==> src/rtl/rw_apb_engine_if.sv <==
// ---------------------------------------------------------------------------
// rw_apb_engine_if
// Purpose : bundles the arbiter-side and APB-side signals of rw_apb_engine.
//           Signal names match the engine's documented port names.
// Modports:
//   master : engine view. It receives the grants, requester address/data and
//            APB slave responses. It drives done/r_data/r_valid/err and the
//            APB master outputs.
//   slave  : environment view (arbiter + APB peripheral), the mirror image.
// Parameters: ADDR_W (address width), DATA_W (data width).
// ---------------------------------------------------------------------------
interface rw_apb_engine_if #(
   parameter int ADDR_W = 32,
   parameter int DATA_W = 32
);
   // arbiter side
   logic              w_grant;
   logic              r_grant;
   logic [ADDR_W-1:0] w_addr;
   logic [DATA_W-1:0] w_data;
   logic [ADDR_W-1:0] r_addr;
   logic              done;
   logic [DATA_W-1:0] r_data;
   logic              r_valid;
   logic              err;
   // APB side
   logic [ADDR_W-1:0] paddr;
   logic              psel;
   logic              penable;
   logic              pwrite;
   logic [DATA_W-1:0] pwdata;
   logic [DATA_W-1:0] prdata;
   logic              pready;
   logic              pslverr;

   modport master (
      input  w_grant, r_grant, w_addr, w_data, r_addr,
      input  prdata, pready, pslverr,
      output done, r_data, r_valid, err,
      output paddr, psel, penable, pwrite, pwdata
   );

   modport slave (
      output w_grant, r_grant, w_addr, w_data, r_addr,
      output prdata, pready, pslverr,
      input  done, r_data, r_valid, err,
      input  paddr, psel, penable, pwrite, pwdata
   );
endinterface

==> src/rtl/rw_apb_engine.sv <==
// ---------------------------------------------------------------------------
// rw_apb_engine
// Purpose : executes the single read or write the arbiter has granted as one
//           APB master transfer (SETUP -> ACCESS -> RESP). It then pulses
//           done for one cycle so the arbiter can release its grant.
// Ports   :
//   clk      - rising-edge clock
//   reset_n  - asynchronous active-low reset
//   bus      - rw_apb_engine_if.master:
//              in : w_grant, r_grant, w_addr, w_data, r_addr,
//                   prdata, pready, pslverr
//              out: done, r_data, r_valid, err,
//                   paddr, psel, penable, pwrite, pwdata
// Parameters: ADDR_W, DATA_W, TIMEOUT_CYCLES (used with RW_APB_TIMEOUT_EN)
// Optional  : `define RW_APB_TIMEOUT_EN aborts an ACCESS phase after
//             TIMEOUT_CYCLES cycles of pready low. The abort reports err=1
//             and leaves r_data unchanged.
// All outputs come straight from registers.
// ---------------------------------------------------------------------------
module rw_apb_engine #(
   parameter int ADDR_W         = 32,
   parameter int DATA_W         = 32,
   parameter int TIMEOUT_CYCLES = 255
) (
   input logic              clk,
   input logic              reset_n,
   rw_apb_engine_if.master  bus
);

   if (TIMEOUT_CYCLES < 1) begin : g_bad_timeout
      $error("rw_apb_engine: TIMEOUT_CYCLES must be >= 1");
   end

   typedef enum logic [1:0] {
      IDLE   = 2'd0,
      SETUP  = 2'd1,
      ACCESS = 2'd2,
      RESP   = 2'd3
   } state_t;

   state_t            state_q;
   logic [ADDR_W-1:0] paddr_q;
   logic [DATA_W-1:0] pwdata_q;
   logic              pwrite_q;
   logic              psel_q;
   logic              penable_q;
   logic              done_q;
   logic              r_valid_q;
   logic              err_q;
   logic [DATA_W-1:0] r_data_q;

`ifdef RW_APB_TIMEOUT_EN
   // At least 8 bits wide. It grows only when TIMEOUT_CYCLES needs more.
   localparam int CNT_W = (TIMEOUT_CYCLES > 255) ? $clog2(TIMEOUT_CYCLES + 1) : 8;
   // The counter value in the last allowed wait cycle. One more low cycle
   // makes the count reach TIMEOUT_CYCLES.
   localparam logic [CNT_W-1:0] WAIT_LAST = CNT_W'(TIMEOUT_CYCLES - 1);
   logic [CNT_W-1:0] wait_cnt_q;
`endif

   always_ff @(posedge clk or negedge reset_n) begin
      if (!reset_n) begin
         state_q   <= IDLE;
         paddr_q   <= '0;
         pwdata_q  <= '0;
         pwrite_q  <= 1'b0;
         psel_q    <= 1'b0;
         penable_q <= 1'b0;
         done_q    <= 1'b0;
         r_valid_q <= 1'b0;
         err_q     <= 1'b0;
         r_data_q  <= '0;
`ifdef RW_APB_TIMEOUT_EN
         wait_cnt_q <= '0;
`endif
      end else begin
         // The response flags are single-cycle pulses. They are raised only
         // on the ACCESS -> RESP edge, so err is low whenever done is low.
         done_q    <= 1'b0;
         r_valid_q <= 1'b0;
         err_q     <= 1'b0;

         unique case (state_q)
            IDLE: begin
               // A write wins if both grants are seen at once.
               if (bus.w_grant) begin
                  paddr_q  <= bus.w_addr;
                  pwdata_q <= bus.w_data;
                  pwrite_q <= 1'b1;
                  psel_q   <= 1'b1;
                  state_q  <= SETUP;
               end else if (bus.r_grant) begin
                  paddr_q  <= bus.r_addr;
                  pwrite_q <= 1'b0;
                  psel_q   <= 1'b1;
                  state_q  <= SETUP;
               end
            end

            SETUP: begin
               penable_q <= 1'b1;
               state_q   <= ACCESS;
`ifdef RW_APB_TIMEOUT_EN
               wait_cnt_q <= '0;
`endif
            end

            ACCESS: begin
               if (bus.pready) begin
                  psel_q    <= 1'b0;
                  penable_q <= 1'b0;
                  done_q    <= 1'b1;
                  r_valid_q <= ~pwrite_q;
                  err_q     <= bus.pslverr;
                  if (!pwrite_q) begin
                     r_data_q <= bus.prdata;
                  end
                  state_q   <= RESP;
               end
`ifdef RW_APB_TIMEOUT_EN
               else if (wait_cnt_q == WAIT_LAST) begin
                  // Abandon the transfer. r_data keeps its previous value.
                  psel_q    <= 1'b0;
                  penable_q <= 1'b0;
                  done_q    <= 1'b1;
                  r_valid_q <= ~pwrite_q;
                  err_q     <= 1'b1;
                  state_q   <= RESP;
               end else begin
                  wait_cnt_q <= wait_cnt_q + 1'b1;
               end
`endif
            end

            RESP: begin
               // Grants are ignored here. The arbiter updates on this done
               // edge, so any grant seen next in IDLE is a new transaction.
               state_q <= IDLE;
            end

            default: begin
               state_q <= IDLE;
            end
         endcase
      end
   end

   assign bus.paddr   = paddr_q;
   assign bus.pwdata  = pwdata_q;
   assign bus.pwrite  = pwrite_q;
   assign bus.psel    = psel_q;
   assign bus.penable = penable_q;
   assign bus.done    = done_q;
   assign bus.r_valid = r_valid_q;
   assign bus.err     = err_q;
   assign bus.r_data  = r_data_q;

endmodule

==> src/flat_wrapper.sv <==
// flat-port wrapper written by rule: the top's interface ports become plain ports
module rw_apb_engine_flat 
#(
   parameter int ADDR_W         = 32,
   parameter int DATA_W         = 32,
   parameter int TIMEOUT_CYCLES = 255
)
  (clk, reset_n, bus_w_grant, bus_r_grant, bus_w_addr, bus_w_data, bus_r_addr, bus_prdata, bus_pready, bus_pslverr, bus_done, bus_r_data, bus_r_valid, bus_err, bus_paddr, bus_psel, bus_penable, bus_pwrite, bus_pwdata);
  rw_apb_engine_if #(.ADDR_W(ADDR_W), .DATA_W(DATA_W)) bus_i ();
  input logic clk;
  input logic reset_n;
  input wire logic [$bits(bus_i.w_grant)-1:0] bus_w_grant;
  input wire logic [$bits(bus_i.r_grant)-1:0] bus_r_grant;
  input wire logic [$bits(bus_i.w_addr)-1:0] bus_w_addr;
  input wire logic [$bits(bus_i.w_data)-1:0] bus_w_data;
  input wire logic [$bits(bus_i.r_addr)-1:0] bus_r_addr;
  input wire logic [$bits(bus_i.prdata)-1:0] bus_prdata;
  input wire logic [$bits(bus_i.pready)-1:0] bus_pready;
  input wire logic [$bits(bus_i.pslverr)-1:0] bus_pslverr;
  output wire logic [$bits(bus_i.done)-1:0] bus_done;
  output wire logic [$bits(bus_i.r_data)-1:0] bus_r_data;
  output wire logic [$bits(bus_i.r_valid)-1:0] bus_r_valid;
  output wire logic [$bits(bus_i.err)-1:0] bus_err;
  output wire logic [$bits(bus_i.paddr)-1:0] bus_paddr;
  output wire logic [$bits(bus_i.psel)-1:0] bus_psel;
  output wire logic [$bits(bus_i.penable)-1:0] bus_penable;
  output wire logic [$bits(bus_i.pwrite)-1:0] bus_pwrite;
  output wire logic [$bits(bus_i.pwdata)-1:0] bus_pwdata;
  assign bus_i.w_grant = bus_w_grant;
  assign bus_i.r_grant = bus_r_grant;
  assign bus_i.w_addr = bus_w_addr;
  assign bus_i.w_data = bus_w_data;
  assign bus_i.r_addr = bus_r_addr;
  assign bus_i.prdata = bus_prdata;
  assign bus_i.pready = bus_pready;
  assign bus_i.pslverr = bus_pslverr;
  assign bus_done = bus_i.done;
  assign bus_r_data = bus_i.r_data;
  assign bus_r_valid = bus_i.r_valid;
  assign bus_err = bus_i.err;
  assign bus_paddr = bus_i.paddr;
  assign bus_psel = bus_i.psel;
  assign bus_penable = bus_i.penable;
  assign bus_pwrite = bus_i.pwrite;
  assign bus_pwdata = bus_i.pwdata;
  rw_apb_engine #(.ADDR_W(ADDR_W), .DATA_W(DATA_W), .TIMEOUT_CYCLES(TIMEOUT_CYCLES)) u_core (.clk(clk), .reset_n(reset_n), .bus(bus_i));
endmodule
==> config.mk <==
export PLATFORM = asap7
export DESIGN_NAME = rw_apb_engine_flat
export DESIGN_NICKNAME = d
export VERILOG_FILES = /design/src/rtl/rw_apb_engine_if.sv /design/src/rtl/rw_apb_engine.sv /design/src/flat_wrapper.sv
export SDC_FILE = /design/constraint.sdc
export NUM_CORES = 1
export LEC_CHECK = 0
export BUFFER_PORTS_ARGS = -buffer_cell BUFx2_ASAP7_75t_R
export CAP_MARGIN = 20
export CORE_ASPECT_RATIO = 2
export CORE_MARGIN = 2.5
export CORE_UTILIZATION = 35
export CORNER = WC
export DETAILED_ROUTE_END_ITERATION = 10
export GPL_ROUTABILITY_DRIVEN = 0
export PLACE_DENSITY_LB_ADDON = 0.2
export SKIP_LAST_GASP = 1
export SYNTH_ARGS = -nofsm -noshare
export SYNTH_HDL_FRONTEND = slang
export SYNTH_SLANG_ARGS = --single-unit
==> constraint.sdc <==
# times in ps, capacitances in fF
create_clock -name clk -period 675 [get_ports clk]
set_input_delay 33.75 -clock clk [delete_from_list [all_inputs] [get_ports clk]]
set_output_delay 33.75 -clock clk [all_outputs]
set_load 3 [all_outputs]
After elaboration in Yosys (flattened, before gate mapping)
Index checks and enable logic that the tools add are counted.
{"block": "word_totals", "input_bits": 134, "word_cells": 45, "reg_bits": 104}
{"block": "op_classes", "mux": 19, "reduce_logical": 10, "eq_ne": 5, "bitwise": 1}
{"cell": "2-to-1 mux 32 bit", "count": 2}
{"cell": "2-to-1 mux 1 bit", "count": 11}
{"cell": "one-hot mux 2 bit (4 select lines)", "count": 1}
{"cell": "AND reduction 2 bit", "count": 4}
{"cell": "2-to-1 mux 2 bit", "count": 3}
{"cell": "AND reduction 3 bit", "count": 2}
{"cell": "nonzero test 2 bit", "count": 3}
{"cell": "equality test 2 bit (second input constant)", "count": 2}
{"cell": "one-hot mux 1 bit (2 select lines)", "count": 2}
{"cell": "inequality test 3 bit (second input constant)", "count": 1}
{"cell": "equality test 2 x 1 -> 1 bit (second input constant)", "count": 1}
{"cell": "logical NOT 2 bit", "count": 1}
{"cell": "inequality test 2 bit (second input constant)", "count": 1}
{"cell": "inverter 1 bit", "count": 1}

Depth between registers and ports, before layout
{"block": "depth", "ltp_word": 3, "mapped_depth": 5, "ltp_nobuf": 3}

Worst setup path before layout
No wires, ideal clock.
{"block": "synth_timing", "path_kind": "register to register", "start": "register u_core.state_q[0]", "end": "register u_core.paddr_q[22] (netlist: u_core.bus.paddr[22])", "t_arrival_ps": 307.9, "slack_ps": 330.0, "t_required_ps": 637.9, "synth_period_minus_slack_ps": 345.0, "stages_incl_launch_ff": 5, "path_cell_list": "DFFASRHQNx1 > OA211x2 > BUFx6f > OA211x2 > AOI21x1"}
{"block": "synth_between", "elab_chain_len": 2}
{"element": "start: declaration", "line_no": "rw_apb_engine.sv:41", "rtl": "state_t state_q;"}
{"element": "start signal: assignment", "line_no": "rw_apb_engine.sv:63", "rtl": "state_q <= IDLE;"}
{"element": "start signal: assignment", "line_no": "rw_apb_engine.sv:91", "rtl": "state_q <= SETUP;"}
{"element": "start signal: assignment", "line_no": "rw_apb_engine.sv:96", "rtl": "state_q <= SETUP;"}
{"element": "logical NOT 2 bit", "line_no": "rw_apb_engine.sv:83", "rtl": "unique case (state_q)"}
{"element": "AND reduction 2 bit (no source line)"}
{"element": "end signal: assignment", "line_no": "rw_apb_engine.sv:87", "rtl": "paddr_q <= bus.w_addr;"}
{"element": "end signal: assignment", "line_no": "rw_apb_engine.sv:93", "rtl": "paddr_q <= bus.r_addr;"}
{"element": "end: declaration", "line_no": "rw_apb_engine.sv:42", "rtl": "logic [ADDR_W-1:0] paddr_q;"}
No other way between the ends.
A chain may end at the register's enable or synchronous reset.

Worst setup path after layout
{"block": "layout_timing", "start": "register u_core.state_q[0]", "end": "register u_core.r_data_q[8] (netlist: u_core.bus.r_data[8])"}
{"block": "layout_between", "elab_chain_len": 2}
{"element": "equality test 2 bit", "line_no": "rw_apb_engine.sv:83"}
{"element": "AND reduction 3 bit (no source line)"}
{"element": "end signal: assignment", "line_no": "rw_apb_engine.sv:116", "rtl": "r_data_q <= bus.prdata;"}
{"element": "end: declaration", "line_no": "rw_apb_engine.sv:50", "rtl": "logic [DATA_W-1:0] r_data_q;"}
No other way between the ends.

==> impl_metrics.json <==
{
  "ys_seq_elements": 104,
  "die_height_um": 25.3,
  "pwr-share-seq_pct": 37.5,
  "p_clk_share_pct": 10.1,
  "numPortBuffers": 235,
  "status": "finished clean",
  "cts_tree": "built",
  "drive_above_1_share_pct": 48.6,
  "fp.coreArea_um2": 202,
  "power_leakage_uw": 1.07,
  "grt_usage_pct": 6.94,
  "die_w_um": 15.1,
  "n_antenna_cell": 0,
  "holdPathStages": 5,
  "worstReg2RegStart": "u_core.state_q[0]",
  "final.fill_count": 1057,
  "avgSynthCellArea_um2": 0.140,
  "hold_path_end": "u_core.bus.paddr[22]",
  "vias_per_cell": 5.49,
  "pre_cts_slack_ps": 210,
  "rows": 74,
  "htreeDepth": 3,
  "cp-start-kind": "flop",
  "final_hold_viol_count": 0,
  "wire_per_inst_um": 1.87,
  "vias": 6634,
  "synth_top_cell_by_area": "DFFASRHQNx1",
  "power.density_nw_per_um2": 6710,
  "swShare_pct": 40.5,
  "setup.worst_path.end_class": "flop",
  "cts_sinks": 104,
  "switching_power_uw": 308,
  "clock_latency_ps": 98,
  "grt_max_degree": 50,
  "peakVddDrop_mv": 2.54,
  "r2r_slack_ps": 203,
  "areaGrowthSynthToFinish_pct": 57.2,
  "yosys.area.top_type_share_pct": 54.7,
  "rsz0062_at_grt": "no",
  "r2r_cells": 4,
  "period_share_pct": 69.9,
  "first_pass_iters": 4,
  "fmax_mhz": 2120,
  "report.final.setup_viol": 0,
  "register_area_um2": 39.4,
  "drt_iter0_drc": 97,
  "clock_path_buffers": 2,
  "reg2reg_to": "u_core.bus.r_data[8]",
  "die_area_um2": 383,
  "overflow": 0,
  "required_ps": 746,
  "path_class": "flop to flop",
  "cts_resized": 0,
  "relSlewSlack_pct": 36.9,
  "hp-start": "bus_w_addr[22]",
  "synthTopCellsByArea": "DFFASRHQNx1 55%, INVx1 8.2%, AO21x1 7.9%, AOI21x1 5.5%, OA211x2 5.3%",
  "yosys_warnings": 1,
  "grt_pass1_vias": 6141,
  "hpwlAfterDp_mm": 1.69,
  "tightest_slew_ps": 202,
  "fin_ws_ps": 203,
  "numCtsBuffers": 9,
  "power_frac_comb_pct": 52.4,
  "drt_wl_total_mm": 2.26,
  "final_max_slew_viol_count": 0,
  "min_period_ps": 472,
  "intPower_uw": 451,
  "arrival_ps": 543,
  "multi_input_area_um2": 23.6,
  "start_util_pct": 35.7,
  "drc_errors": 0,
  "synth_cells": 514,
  "grt_pass1_wl_mm": 3.36,
  "timing.hold.ws_ps": 8.33,
  "finalClockSkew_ps": 6.20,
  "drv_cap": 0,
  "synthesis.area_um2": 72.1,
  "num_io_pins": 236,
  "setup-tns-final_ps": 0,
  "hold_path.class": "input pin to flop",
  "clockRootBuffer": "BUFx4",
  "path_clk_slew_ps": 44,
  "yosysUniqueCellTypes": 22,
  "antenna_left": 0,
  "layout.nets": 1190,
  "cp_max_fo": 37,
  "ys_seq_area_share_pct": 54.7
}
[state kept, by name (all words and copies together), names as in the netlist]
name                count
u_core.bus.r_valid      1
u_core.state_q          2
u_core.bus.pwdata      32
u_core.bus.done         1
u_core.bus.err          1
u_core.bus.psel         1
u_core.bus.paddr       32
u_core.bus.r_data      32
u_core.bus.pwrite       1
u_core.bus.penable      1
[placed cells by master (no fill, tap or decap)]
cell / netlist / final
AND3x1: 2 / 2
TIEHIx1: 1 / 104
XOR2x2: 1 / 1
OA21x2: 1 / 1
BUFx4: 0 / 10
NAND3x1: 1 / 1
INVx4: 0 / 1
NOR2x1: 32 / 32
BUFx5: 1 / 2
AO21x1: 65 / 65
BUFx2: 18 / 456
NAND2x1: 33 / 33
AND2x2: 2 / 2
AND4x1: 32 / 32
AND2x6: 1 / 1
INVx2: 1 / 1
INVx3: 0 / 2
BUFx3: 7 / 3
DFFASRHQNx1: 104 / 104
OAI21x1: 2 / 2
BUFx8: 0 / 2
OA211x2: 33 / 33
INVx5: 0 / 1
INVx1: 136 / 136
AOI21x1: 34 / 34
[stage by stage]
step	cell area, um^2	util (%)	cells	total power [uW]
finish	113	56.2	1209	761
global route	113	56.2	1209	796
CTS	112	55.4	1187	767
detailed placement	96.0	47.6	977	660
global placement	96.0	47.6	977	658
floorplan	76.6	-	617	548
[layout make-up]
class,count,area share (%)
tie cells,104,4.01
clock buffers,12,1.18
repair buffers,461,29.8
well taps,148,3.81
flip-flops and latches,104,34.8
inverters,137,5.30
multi-input cells,239,20.8
clock inverters,4,0.296
[power groups by stage]
stage | clock (uW) | sequential (uW) | combinational, uW
detailed placement | 0 | 289 | 371
global route | 83.0 | 290 | 423
finish | 76.9 | 285 | 399
global placement | 0 | 289 | 369
floorplan | 0 | 284 | 265
CTS | 79.3 | 285 | 402
[what timing repair did]
item	CTS	global route
setup buffers	0	0
hold buffers	194	22
endpoints found under the hold margin	160	22
endpoints found under the setup margin	0	0
[worst max-delay path by stage]
| stage | start | endpoint | slack, ps | cells past startpoint |
|---|---|---|---|---|
| floorplan | u_core.state_q[0] | u_core.bus.paddr[22] | 330 | 4 |
| global placement | u_core.state_q[0] | u_core.bus.r_data[9] | 215 | 4 |
| detailed placement | u_core.state_q[0] | u_core.bus.r_data[11] | 210 | 4 |
| CTS | u_core.state_q[0] | u_core.bus.r_data[11] | 204 | 4 |
| global route | u_core.state_q[0] | u_core.bus.r_data[5] | 184 | 4 |
| finish | u_core.state_q[0] | u_core.bus.r_data[8] | 203 | 4 |
[synthesized netlist by cell type]
| master | count |
|---|---|
| INVx2 | 1 |
| BUFx3 | 7 |
| TIEHIx1 | 1 |
| BUFx6f | 5 |
| OA211x2 | 33 |
| OAI21x1 | 2 |
| AND2x6 | 1 |
| AND3x1 | 2 |
| NOR2x1 | 32 |
| AO21x1 | 65 |
| AOI21x1 | 34 |
| XOR2x2 | 1 |
| AND2x2 | 2 |
| NAND3x1 | 1 |
| OA21x2 | 1 |
| AND4x1 | 32 |
| BUFx2 | 18 |
| DFFASRHQNx1 | 104 |
| NAND2x1 | 33 |
| BUFx4f | 2 |
| BUFx5 | 1 |
| INVx1 | 136 |
[per-layer routing]
layer  GRT usage (%)  routed length [um]  vias up
M3              12.6                 968      464
M2              13.5                 783     3475
M7                 0                   0        -
M6                 0                   0        0
M1                 -                   -     2589
M5              3.12                 147        2
M4              5.23                 357      104
[worst max-delay path, cell delays in order (launching register included)]
cell and delay [ps]:
DFFASRHQNx1 128, AND2x6 74, NAND3x1 84, BUFx2 104
AO21x1 48
[cells by family after synthesis]
| logic type | share of synthesized area [%] |
|---|---|
| AOI/OAI and AO/OA | 19.2 |
| xor gates and xnor gates | 0.222 |
| buffers and inverters | 12.5 |
| DFF | 54.7 |
| other | 0.0607 |
| and+or+nand+nor | 13.4 |
(Power assumes the default switching activity.)
